==> config.mk <==
export PLATFORM = asap7
export DESIGN_NAME = tx_fsm
export DESIGN_NICKNAME = d
export VERILOG_FILES = /design/src/rtl/usb_pkg.sv /design/src/rtl/tx_nrzi_stuff.sv /design/src/rtl/tx_fsm.sv
export SDC_FILE = /design/constraint.sdc
export NUM_CORES = 1
export LEC_CHECK = 0
export BUFFER_PORTS_ARGS = -buffer_cell BUFx2_ASAP7_75t_R
export CAP_MARGIN = 30
export CORE_ASPECT_RATIO = 2
export CORE_UTILIZATION = 47
export CORNER = TC
export CTS_BUF_LIST = BUFx8_ASAP7_75t_R
export CTS_CLUSTER_DIAMETER = 10
export DETAILED_ROUTE_END_ITERATION = 8
export PLACE_DENSITY = 0.76
export SLEW_MARGIN = 5
export SYNTH_ARGS = -nofsm -noshare
export SYNTH_HDL_FRONTEND = slang
export SYNTH_SLANG_ARGS = --single-unit
==> constraint.sdc <==
# times in ps, capacitances in fF
create_clock -name clk -period 320 [get_ports clk]
set_input_delay 64 -clock clk [delete_from_list [all_inputs] [get_ports clk]]
set_output_delay 64 -clock clk [all_outputs]
set_load 5 [all_outputs]
==> src/rtl/usb_pkg.sv <==
// Shared USB transceiver definitions: transmit FSM states, framing constants
// and the {dp,dm} line-state encodings also used by the receive side.
package usb_pkg;

   typedef enum logic [2:0] {
      S_IDLE    = 3'd0,
      S_SYNC    = 3'd1,
      S_DATA    = 3'd2,
      S_EOP_SE0 = 3'd3,
      S_EOP_J   = 3'd4
   } tx_state_t;

   localparam logic [7:0] SYNC_PATTERN = 8'h80;
   localparam logic [2:0] STUFF_LIMIT  = 3'd6;
   localparam logic [2:0] EOP_SE0_BITS = 3'd2;

   typedef enum logic [1:0] {
      LINE_SE0 = 2'b00,
      LINE_K   = 2'b01,
      LINE_J   = 2'b10,
      LINE_SE1 = 2'b11
   } line_state_t;

endpackage

==> src/rtl/tx_nrzi_stuff.sv <==
// NRZI encoder with bit-stuff tracking: counts consecutive 1s on the wire and
// flags when a stuffed 0 is due; dp/dm give the level the current bit produces.
module tx_nrzi_stuff
   import usb_pkg::*;
(
   input  logic clk,
   input  logic nRST,
   input  logic bit_tick,
   input  logic bit_en,
   input  logic raw_bit,
   input  logic stuff_clear,
   output logic stuff_req,
   output logic stuff_next,
   output logic dp,
   output logic dm
);

   logic [2:0] stuff_cnt_q, stuff_cnt_d;
   logic       level_q, level_d;
   logic       enc_level;

   assign enc_level = raw_bit ? level_q : ~level_q;

   always_comb begin
      level_d     = level_q;
      stuff_cnt_d = stuff_cnt_q;
      if (stuff_clear) begin
         level_d     = 1'b1;
         stuff_cnt_d = '0;
      end else if (bit_tick && bit_en) begin
         level_d = enc_level;
         if (!raw_bit)
            stuff_cnt_d = '0;
         else if (stuff_cnt_q != STUFF_LIMIT)
            stuff_cnt_d = stuff_cnt_q + 3'd1;
      end
   end

   always_ff @(posedge clk or negedge nRST) begin
      if (!nRST) begin
         level_q     <= 1'b1;
         stuff_cnt_q <= '0;
      end else begin
         level_q     <= level_d;
         stuff_cnt_q <= stuff_cnt_d;
      end
   end

   // stuff_next: the bit being sent now completes a run and forces a stuff after it
   assign stuff_req  = (stuff_cnt_q == STUFF_LIMIT);
   assign stuff_next = raw_bit && (stuff_cnt_q >= STUFF_LIMIT - 3'd1);
   assign dp         = enc_level;
   assign dm         = ~enc_level;

endmodule

==> src/rtl/tx_fsm.sv <==
// Full-speed USB transmit sequencer: byte handshake with the link layer,
// SYNC / stuffed NRZI data / EOP framing, registered line drive.
module tx_fsm
   import usb_pkg::*;
(
   input  logic       clk,
   input  logic       nRST,
   input  logic       bit_tick,
   input  logic [7:0] tx_data,
   input  logic       tx_valid,
   output logic       tx_ready,
   output logic       tx_active,
   output logic       dp,
   output logic       dm,
   output logic       oe
);

   tx_state_t   state_q, state_d;
   logic [7:0]  shift_q, shift_d;
   logic [2:0]  bit_cnt_q, bit_cnt_d;
   logic        tx_ready_q, tx_ready_d;
   logic        tx_active_q, tx_active_d;
   logic        oe_q, oe_d;
   line_state_t line_q, line_d;

   logic enc_en, enc_bit, enc_clear;
   logic stuff_req, stuff_next, enc_dp, enc_dm;
   logic byte_end;

   tx_nrzi_stuff u_nrzi (
      .clk         (clk),
      .nRST        (nRST),
      .bit_tick    (bit_tick),
      .bit_en      (enc_en),
      .raw_bit     (enc_bit),
      .stuff_clear (enc_clear),
      .stuff_req   (stuff_req),
      .stuff_next  (stuff_next),
      .dp          (enc_dp),
      .dm          (enc_dm)
   );

   always_comb begin
      state_d     = state_q;
      shift_d     = shift_q;
      bit_cnt_d   = bit_cnt_q;
      tx_ready_d  = 1'b0;
      tx_active_d = tx_active_q;
      oe_d        = oe_q;
      line_d      = line_q;
      enc_en      = 1'b0;
      enc_bit     = 1'b0;
      enc_clear   = 1'b0;
      byte_end    = 1'b0;

      case (state_q)
         S_IDLE: begin
            enc_clear   = 1'b1;
            bit_cnt_d   = '0;
            line_d      = LINE_J;
            oe_d        = 1'b0;
            tx_active_d = 1'b0;
            if (tx_valid) begin
               shift_d    = tx_data;
               tx_ready_d = 1'b1;
               state_d    = S_SYNC;
            end
         end

         S_SYNC: begin
            enc_en  = 1'b1;
            enc_bit = SYNC_PATTERN[bit_cnt_q];
            if (bit_tick) begin
               line_d      = line_state_t'({enc_dp, enc_dm});
               oe_d        = 1'b1;
               tx_active_d = 1'b1;
               bit_cnt_d   = bit_cnt_q + 3'd1;
               if (bit_cnt_q == 3'd7)
                  state_d = S_DATA;
            end
         end

         // A stuff tick with bit_cnt at 0 can only follow bit 7, so it ends the byte
         S_DATA: begin
            enc_en  = 1'b1;
            enc_bit = stuff_req ? 1'b0 : shift_q[0];
            if (bit_tick) begin
               line_d = line_state_t'({enc_dp, enc_dm});
               if (stuff_req) begin
                  byte_end = (bit_cnt_q == 3'd0);
               end else begin
                  shift_d   = {1'b0, shift_q[7:1]};
                  bit_cnt_d = bit_cnt_q + 3'd1;
                  byte_end  = (bit_cnt_q == 3'd7) && !stuff_next;
               end
               if (byte_end) begin
                  if (tx_valid) begin
                     shift_d    = tx_data;
                     tx_ready_d = 1'b1;
                  end else begin
                     bit_cnt_d = '0;
                     state_d   = S_EOP_SE0;
                  end
               end
            end
         end

         S_EOP_SE0: begin
            if (bit_tick) begin
               if (bit_cnt_q == EOP_SE0_BITS) begin
                  line_d  = LINE_J;
                  state_d = S_EOP_J;
               end else begin
                  line_d    = LINE_SE0;
                  bit_cnt_d = bit_cnt_q + 3'd1;
               end
            end
         end

         S_EOP_J: begin
            enc_clear = 1'b1;
            if (bit_tick) begin
               line_d      = LINE_J;
               oe_d        = 1'b0;
               tx_active_d = 1'b0;
               state_d     = S_IDLE;
            end
         end

         default: begin
            enc_clear   = 1'b1;
            bit_cnt_d   = '0;
            line_d      = LINE_J;
            oe_d        = 1'b0;
            tx_active_d = 1'b0;
            state_d     = S_IDLE;
         end
      endcase
   end

   always_ff @(posedge clk or negedge nRST) begin
      if (!nRST) begin
         state_q     <= S_IDLE;
         shift_q     <= '0;
         bit_cnt_q   <= '0;
         tx_ready_q  <= 1'b0;
         tx_active_q <= 1'b0;
         oe_q        <= 1'b0;
         line_q      <= LINE_J;
      end else begin
         state_q     <= state_d;
         shift_q     <= shift_d;
         bit_cnt_q   <= bit_cnt_d;
         tx_ready_q  <= tx_ready_d;
         tx_active_q <= tx_active_d;
         oe_q        <= oe_d;
         line_q      <= line_d;
      end
   end

   assign tx_ready  = tx_ready_q;
   assign tx_active = tx_active_q;
   assign oe        = oe_q;
   assign dp        = line_q[1];
   assign dm        = line_q[0];

endmodule

# After elaboration in Yosys (flattened, before gate mapping)

Memories as Yosys holds them, arrays and structs flattened.
Cells that the tools add are included.

Memory bits (read-only): 8
Flip-flop bits (word level): 22
Output and inout bits: 5
Memories kept: 1
Input bits: 12

Equality and inequality tests: 21
Multiplexer cells: 50
Magnitude comparators: 2
$add $sub $neg: 2
Bitwise logic cells: 4
Reductions and logical operators: 16

Memories:

| name             | depth | bits a word | read ports | clocked after Yosys merged registers in | wr ports | line         | RTL |
|---|---|---|---|---|---|---|---|
| (name not given) | 8     | 1           | 1          | 0                                       | 0        | tx_fsm.sv:72 | `enc_bit = SYNC_PATTERN[bit_cnt_q];` |

Operators by type and width:

| kind                                                                  | number |
|---|---|
| 3-bit 2-to-1 mux                                                      | 20 |
| 8-bit 2-to-1 mux                                                      | 5 |
| 2-bit != test (second input constant)                                 | 10 |
| 8-bit one-hot mux with 2 select lines                                 | 1 |
| 3-bit one-hot mux with 5 select lines                                 | 1 |
| 1-bit 2-to-1 mux                                                      | 14 |
| 3-bit one-hot mux with 4 select lines                                 | 1 |
| 3-bit by 2-bit == test with 1-bit output (second input constant)      | 3 |
| 3-bit == test (second input constant)                                 | 3 |
| 3-bit AND reduction                                                   | 3 |
| 9-bit AND reduction                                                   | 1 |
| 2-bit 2-to-1 mux                                                      | 4 |
| 3-bit by 1-bit adder with 3-bit output (second input constant)        | 2 |
| 3-bit zero test                                                       | 2 |
| 3-bit != test (second input constant)                                 | 2 |
| 2-bit one-hot mux with 3 select lines                                 | 1 |
| 5-bit AND reduction                                                   | 1 |
| 3-bit by 4-bit < comparator with 1-bit output (second input constant) | 1 |
| 2-bit by 1-bit != test with 1-bit output (second input constant)      | 2 |
| 1-bit NOT                                                             | 4 |
| 1-bit one-hot mux with 2 select lines                                 | 2 |
| 2-bit OR reduction                                                    | 2 |
| 3-bit by 1-bit == test with 1-bit output (second input constant)      | 1 |
| 3-bit greater-or-equal comparator (second input constant)             | 1 |
| 6 further kinds                                                       | 8 |

# Longest topological paths before layout

Gate-level depths: netlist of the first run.

Word-level depth: 12
Mapped depth: 8
Depth with buffers taken out: 6

# By module

A second synthesis of the first run with hierarchy kept.

Cell total of the unflattened synthesis: 161
Area, all modules: 21.870 um2

By module, submodules not included:

| module        | instances | cells each | area an instance (um2) |
|---|---|---|---|
| tx_fsm        | 1         | 129        | 17.773 |
| tx_nrzi_stuff | 1         | 32         | 4.097 |

# Worst setup path after synthesis of the first run

OpenSTA, ideal clock, no wires.

Path type: register -> register
Start: register u_nrzi.stuff_cnt_q[2]
End: register shift_q[7]
Clock period less this slack: 317.7 ps
Stages on the path, launching flop included: 8
Arrival time: 293.9 ps
Setup slack: 2.3 ps
Data required time: 296.1 ps
Cell sequence: DFFASRHQNx1 AO21x1 OR4x1 AO31x2 AO21x1 BUFx6f OAI21x1 AO32x1

Word-level cells in the longest chain between the ends: 12

Ends and longest elaborated chain:

| item                                    | line                | RTL |
|---|---|---|
| start: declaration                      | tx_nrzi_stuff.sv:18 | `logic [2:0] stuff_cnt_q, stuff_cnt_d;` |
| start signal: assignment                | tx_nrzi_stuff.sv:45 | `stuff_cnt_q <= stuff_cnt_d;` |
| 3-bit == test                           | tx_nrzi_stuff.sv:50 | `assign stuff_req = (stuff_cnt_q == STUFF_LIMIT);` |
| 1-bit 2-to-1 mux                        | tx_fsm.sv:86        | `enc_bit = stuff_req ? 1'b0 : shift_q[0];` |
| 1-bit one-hot mux with 2 select lines   | tx_fsm.sv:56        | `case (state_q)` |
| 1-bit logical AND                       | tx_nrzi_stuff.sv:51 | `assign stuff_next = raw_bit && (stuff_cnt_q >= STUFF_LIMIT - 3'd1);` |
| 1-bit zero test                         | tx_fsm.sv:94        | `byte_end = (bit_cnt_q == 3'd7) && !stuff_next;` |
| 1-bit logical AND                       | tx_fsm.sv:94        |  |
| 1-bit 2-to-1 mux                        | tx_fsm.sv:89        | `if (stuff_req) begin` |
| 1-bit 2-to-1 mux                        | tx_fsm.sv:87        | `if (bit_tick) begin` |
| 1-bit 2-to-1 mux                        | tx_fsm.sv:56        |  |
| 8-bit 2-to-1 mux *                      | tx_fsm.sv:96        | `if (byte_end) begin` |
| 8-bit 2-to-1 mux *                      | tx_fsm.sv:87        |  |
| 8-bit one-hot mux with 2 select lines * | tx_fsm.sv:56        |  |
| end signal: assignment                  | tx_fsm.sv:152       | `shift_q <= shift_d;` |
| end: declaration                        | tx_fsm.sv:19        | `logic [7:0] shift_q, shift_d;` |

Every way passes the cells marked *; elsewhere a longest branch is shown, timed or not. The select of a mux whose other input is x is not followed.
A chain may end at the register's enable or synchronous reset.

# Worst setup path in the final report of the first run

Start: register u_nrzi.stuff_cnt_q[2]
End: register shift_q[5]

The elaborated chain is that of the path after synthesis.

==> run metrics, run 1 <==
Final Cycle Share 92.7%; Synth top area share 38.2%; drt pass-1 iters 2; post-placement setup slack 24.7 ps; post-CTS setup buffers 0; M3 routed WL 271 um; Worst EP arrival 323 ps; WL M2 134 um; core area 44.9 sq um; Pins Over Slew Limit 0; share of cells above drive strength 1 32.7%; Slew @ Worst Pin 99.6 ps; Via density 5.95; Slowest cell on crit path DFFASRHQNx1; Max Fclk 3370 MHz; largest net degree at the start of global routing 23; status complete, no violations; clk_skew 2.35 ps; die height 11.6 um; root buf cell BUFx8; Relative slew margins 68.9%; CP max stage delay 79 ps; Yosys reg bits 22; die width 6.82 um; Worst Path Max Fanout 5; most frequent cells in the layout 22 x DFFASRHQNx1, 22 x TIEHIx1, 21 x AO21x1, 17 x NAND2x1; clk sink count 22; Avg Cell Area, Syn 0.135 sq um; Final min period 297 ps; register area share after synthesis 38.2%; DRC viols 0; Reg power frac 26.1%; CP Launch Type flip-flop; CP Capture Type flip-flop; Clock Latency Late Sink 46 ps; mapped cell area 21.8 sq um; cts bufs inserted 3; Max-cap violations 0; Yosys top cell by area DFFASRHQNx1; Area contributors post-synth DFFASRHQNx1 38%, AO21x1 8.4%, OA21x2 7.5%; Routed WL 447 um; Placer Congestion 0.542; WS Path Type reg -> reg; Final setup viols 0; Lkg Pwr 18.0 nW; # resized after CTS 0; Initial Utilization 48.6%; Clk network pwr share 9.0%; Sum Neg Setup Slack 0 ps; top sig layer M5; global route overflow 0; Combinational Power Share 64.9%; internal power 0.000376 W; Final ANT Viol Nets 0; number of H-tree levels 1; switching part of the total 43.8%; DRT iter0 DRCs 42; nets@finish 221; RSZ-0062 raised after global routing false; CP Cell Sequence NOR2x1 -> AND5x1 -> AO31x2 -> AO21x1 -> OAI21x1 -> BUFx6f -> AOI22x1; P&R area growth vs syn 23.8%; routed wl M4 25 um; Final HPWL DP 364 um; WP data required 346 ps; min-delay worst type in -> async; Reg clk slew, reported paths 17 ps; WL per Instance 1.61 um; Total GRT Usage 7.38%; sw power 0.000293 W; # rows 35; # IOs 17; Synth Instances 162; library cells used by synthesis 30; Synthesis Warnings 1; maximum root-to-sink buffer count 2; vias in the first global route 1,678; Inserted Diodes 0; Most used DFF post-synth DFFASRHQNx1; setup ws final 23.3 ps; hold_buf cts 0; Final Hold Vio Count 0; first-pass GRT wire length 744 um; total die area 79.3 sq um; worst vdd ir 7.63 mV; I/O Buffers 16; Via Count 1,654; power per cell area 24,800 nW/um^2; fraction of registers with async set/reset 100%; TritonCTS clock tree done
## path summary, 6_finish.rpt
path	start	to	slack (ps)	cells past startpoint
max	u_nrzi.stuff_cnt_q[2]$_DFFE_PN0P_	shift_q[5]$_DFFE_PN0P_	23	7
min	nRST	u_nrzi.stuff_cnt_q[1]$_DFFE_PN0P_	30	1
max reg2reg	u_nrzi.stuff_cnt_q[2]$_DFFE_PN0P_	shift_q[5]$_DFFE_PN0P_	23	7
min reg2reg	shift_q[2]$_DFFE_PN0P_	shift_q[2]$_DFFE_PN0P_	57	1
max in group asynchronous	nRST	line_q[1]$_DFFE_PN1P_	240	1
min in group clk	tx_data[7]	shift_q[7]$_DFFE_PN0P_	40	2
## layer usage
metal,vias up,GRT usage [%]
M7,-,0
M6,0,0
M5,0,2.06
M4,14,1.68
M3,71,18.5
M2,929,12.6
M1,640,-
## flip-flops by register name, indices dropped and copies added, names as in the netlist
| signal | flops |
|---|---|
| u_nrzi.stuff_cnt_q | 3 |
| bit_cnt_q | 3 |
| state_q | 3 |
| oe | 1 |
| shift_q | 8 |
| tx_ready | 1 |
| line_q | 2 |
| u_nrzi.level_q | 1 |
## critical path, delay by kind of cell, from the launching register on
kind / cells / cell delay (ps)
AOI/OAI and AO/OA: 4 / 98
buffers and inverters: 1 / 32
DFF: 1 / 79
and+or+nand+nor: 2 / 67
## kinds of logic (layout without fill, tap and decap cells)
logic type | after synthesis | count (layout) | share of synthesized area, %
compound gates | 64 | 64 | 32.9
xor+xnor | 1 | 1 | 0.735
simple gates | 49 | 49 | 20.2
flops | 22 | 22 | 38.2
other cells | 1 | 22 | 0.200
fa+ha+maj | 1 | 1 | 0.601
buf+inv | 24 | 49 | 7.15
## area by class of cell
class / instances / area, sq um
Fill cell: 272 / 17.9
Multi-Input combinational cell: 115 / 11.9
Sequential cell: 22 / 8.34
Timing Repair Buffer: 32 / 2.62
Tap cell: 70 / 2.04
Tie cell: 22 / 0.962
Inverter: 13 / 0.569
Clock buffer: 3 / 0.525
Clock inverter: 1 / 0.0729
## cells in the mapped netlist, types with 2 or more instances
cell type	instances
AOI21x1	2
NAND2x1	17
AOI22x1	7
OR2x2	7
AND3x1	6
OR3x1	4
NOR2x1	5
AO32x1	2
OA21x2	16
OR4x1	2
BUFx2	8
AND4x1	3
AO21x1	21
DFFASRHQNx1	22
OAI21x1	8
INVx1	13
OAI22x1	3
BUFx6f	2
AND2x2	3
## power by group through the flow
stage | clock [W] | sequential [W] | combinational (W)
after floorplan | 0 | 0.000173 | 0.000365
after global placement | 0 | 0.000176 | 0.000424
after detailed placement | 0 | 0.000177 | 0.000431
after CTS | 0.0000611 | 0.000175 | 0.000433
after global routing | 0.0000628 | 0.000177 | 0.000454
final | 0.0000601 | 0.000175 | 0.000434
## per-stage QoR
| step | total power, W | utilization (%) | instances | hold slack [ps] | instance area [sq um] |
|---|---|---|---|---|---|
| floorplan | 0.000538 | - | 183 | 37.3 | 22.7 |
| global placement | 0.000599 | 58.8 | 274 | 56.8 | 26.4 |
| detailed placement | 0.000608 | 58.8 | 274 | 57.8 | 26.4 |
| CTS | 0.000669 | 60.2 | 278 | 31.7 | 27.0 |
| global route | 0.000693 | 60.2 | 278 | 32.7 | 27.0 |
| finish | 0.000669 | 60.2 | 278 | 30.0 | 27.0 |
Power figures use the tool's default switching activity.
==> run 2, diff against run 1 <==
--- a/config.mk
+++ b/config.mk
@@ -13,7 +13,7 @@
 export CTS_BUF_LIST = BUFx8_ASAP7_75t_R
 export CTS_CLUSTER_DIAMETER = 10
 export DETAILED_ROUTE_END_ITERATION = 8
-export PLACE_DENSITY = 0.76
+export PLACE_DENSITY = 0.74
 export SLEW_MARGIN = 5
 export SYNTH_ARGS = -nofsm -noshare
 export SYNTH_HDL_FRONTEND = slang
==> constraint.sdc (replaced) <==
# times in ps, capacitances in fF
create_clock -name clk -period 310 [get_ports clk]
set_input_delay 62 -clock clk [delete_from_list [all_inputs] [get_ports clk]]
set_output_delay 62 -clock clk [all_outputs]
set_load 5 [all_outputs]
==> run 2 against run 1 <==
  * Global-route usage down 0.37 points
  * Sequential share of layout area up 0.050 points
  * Via count up 0.42%
  * Hold slack lost 0.84 ps
  * Largest cell class unchanged
==> run metrics, run 2 (synthesized netlist as in run 1, its figures left out) <==
switching part of the total 43.6% (-0.27 points); nets@finish 222 (+0.45%); WP data required 339 ps (-8 ps); WS Path Type reg -> reg; Worst EP arrival 317 ps (-6 ps); min-delay worst type in -> async; die width 6.82 um (unchanged); global route overflow 0 (unchanged); Routed WL 422 um (-5.6%); share of cells above drive strength 1 32.7% (unchanged); Via density 5.97 (+0.42%); area of the multi-input gates 11.9 sq um (unchanged); CP Capture Type flip-flop; Initial Utilization 48.6% (unchanged); WL M2 126 um (-6.0%); Final ANT Viol Nets 0 (unchanged); # IOs 17 (unchanged); Hold WS 29.2 ps (-0.844 ps); root buf cell BUFx8; I/O Buffers 16 (unchanged); most frequent cells in the layout 22 x DFFASRHQNx1, 22 x TIEHIx1, 21 x AO21x1, 17 x NAND2x1, 17 x BUFx3; number of H-tree levels 1 (unchanged); hold_buf cts 0 (unchanged); vias in the first global route 1,616 (-3.7%); filler cell count 257 (-5.5%); TritonCTS clock tree done; Sum Neg Setup Slack 0 ps (unchanged); Combinational Power Share 65.3% (+0.4 points); cts bufs inserted 3 (unchanged); Final setup viols 0 (unchanged); clk_skew 2.25 ps (-0.0997 ps); Worst Path Max Fanout 5 (unchanged); CP Launch Type flip-flop; Largest register FFs 8 (unchanged); post-layout util 60.1% (-0.097 points); die height 11.6 um (unchanged); Max Fclk 3470 MHz (+3.0%); Relative slew margins 68.3% (-0.53 points); DRT iter0 DRCs 23 (-45%); power per cell area 25,300 nW/um^2 (+2.2%); DRC viols 0 (unchanged); core area 44.9 sq um (unchanged); M3 routed WL 247 um (-8.9%); WL per Instance 1.52 um (-5.6%); Reg clk slew, reported paths 16 ps (about the same); RSZ-0062 raised after global routing false; total die area 79.3 sq um (unchanged); Clk network pwr share 8.7% (-0.3 points); status complete, no violations; Final Hold Vio Count 0 (unchanged); Final HPWL DP 345 um (-5.1%); worst vdd ir 7.26 mV (-4.8%); P&R area growth vs syn 23.6%; drt pass-1 iters 2 (unchanged); clk sink count 22 (unchanged); Via Count 1,661 (+0.42%); Total GRT Usage 7.00% (-0.37 points); sw power 0.000297 W (+1.4%); Final Cycle Share 92.9% (+0.21 points); Inserted Diodes 0 (unchanged); Max-cap violations 0 (unchanged); Final min period 288 ps (-8.61 ps); internal power 0.000385 W (+2.5%); Clock Latency Late Sink 46 ps (about the same); # resized after CTS 0 (unchanged); maximum root-to-sink buffer count 2 (unchanged); Placed Area 26.4 sq um (+0.11%); Pins Over Slew Limit 0 (unchanged); routed wl M4 28 um (+12%); first-pass GRT wire length 703 um (-5.5%); post-CTS setup buffers 0 (unchanged); Lkg Pwr 18.0 nW (+0.22%); Register Area 8.34 sq um (unchanged); largest net degree at the start of global routing 23 (unchanged); # rows 35 (unchanged); total design power 0.000682 W (+2.0%); Reg power frac 26.1% (about the same); Slew @ Worst Pin 101 ps (+1.69 ps); design area 27.0 sq um (-0.16%); Placer Congestion 0.520 (-4.2%); Top reg by flops shift_q
run 2: power by group through the flow:
stage | clock network [W] | registers, W | logic [W]
2_1_floorplan | 0 | 0.000179 | 0.000377
3_3_place_gp | 0 | 0.000179 | 0.000438
3_5_place_dp | 0 | 0.000181 | 0.000443
5_1_grt | 0.0000613 | 0.000181 | 0.000465
4_1_cts | 0.0000594 | 0.000178 | 0.000445
6_report | 0.0000591 | 0.000178 | 0.000445
run 2: cell type report:
class	instances	share of cell area [%]
multi-input combinational	115	44.1
clock buffer	3	1.95
sequential	22	30.9
inverter	13	2.11
timing repair buffer	33	9.84
tie	22	3.57
tap	70	7.57
run 2: critical path, stage by stage (launching register included):
cell and delay (ps):
DFFASRHQNx1 72, OR3x1 45, OR4x1 47, OA21x2 28, XOR2x2 35, OA21x2 24, AO21x1 19
run 2: path summary, 6_finish.rpt:
kind / to / cells past startpoint / start / slack (ps)
setup / recovery: line_q[0]$_DFFE_PN0P_ / 6 / bit_cnt_q[2]$_DFFE_PN0P_ / 22
hold / removal: u_nrzi.stuff_cnt_q[0]$_DFFE_PN0P_ / 1 / nRST / 29
setup reg to reg: line_q[0]$_DFFE_PN0P_ / 6 / bit_cnt_q[2]$_DFFE_PN0P_ / 22
hold reg to reg: shift_q[4]$_DFFE_PN0P_ / 1 / shift_q[4]$_DFFE_PN0P_ / 57
max in group asynchronous: u_nrzi.level_q$_DFFE_PN1P_ / 1 / nRST / 230
min in group clk: tx_ready$_DFF_PN0_ / 2 / tx_valid / 38
run 2: routing by layer:
metal | up-vias | track usage, % | part of all wire, %
M1 | 641 | - | -
M2 | 930 | 12.4 | 30
M3 | 73 | 16.4 | 59
M4 | 17 | 1.68 | 6.6
M5 | 0 | 2.93 | 4.5
M6 | 0 | 0 | 0
M7 | - | 0 | 0
run 2: per-stage QoR:
stage | instances | worst slack [ps]
6_report | 278 | 21.9
5_1_grt | 278 | 14.3
4_1_cts | 278 | 22.5
3_5_place_dp | 275 | 24.8
3_3_place_gp | 275 | 28.5
2_1_floorplan | 183 | 1.51
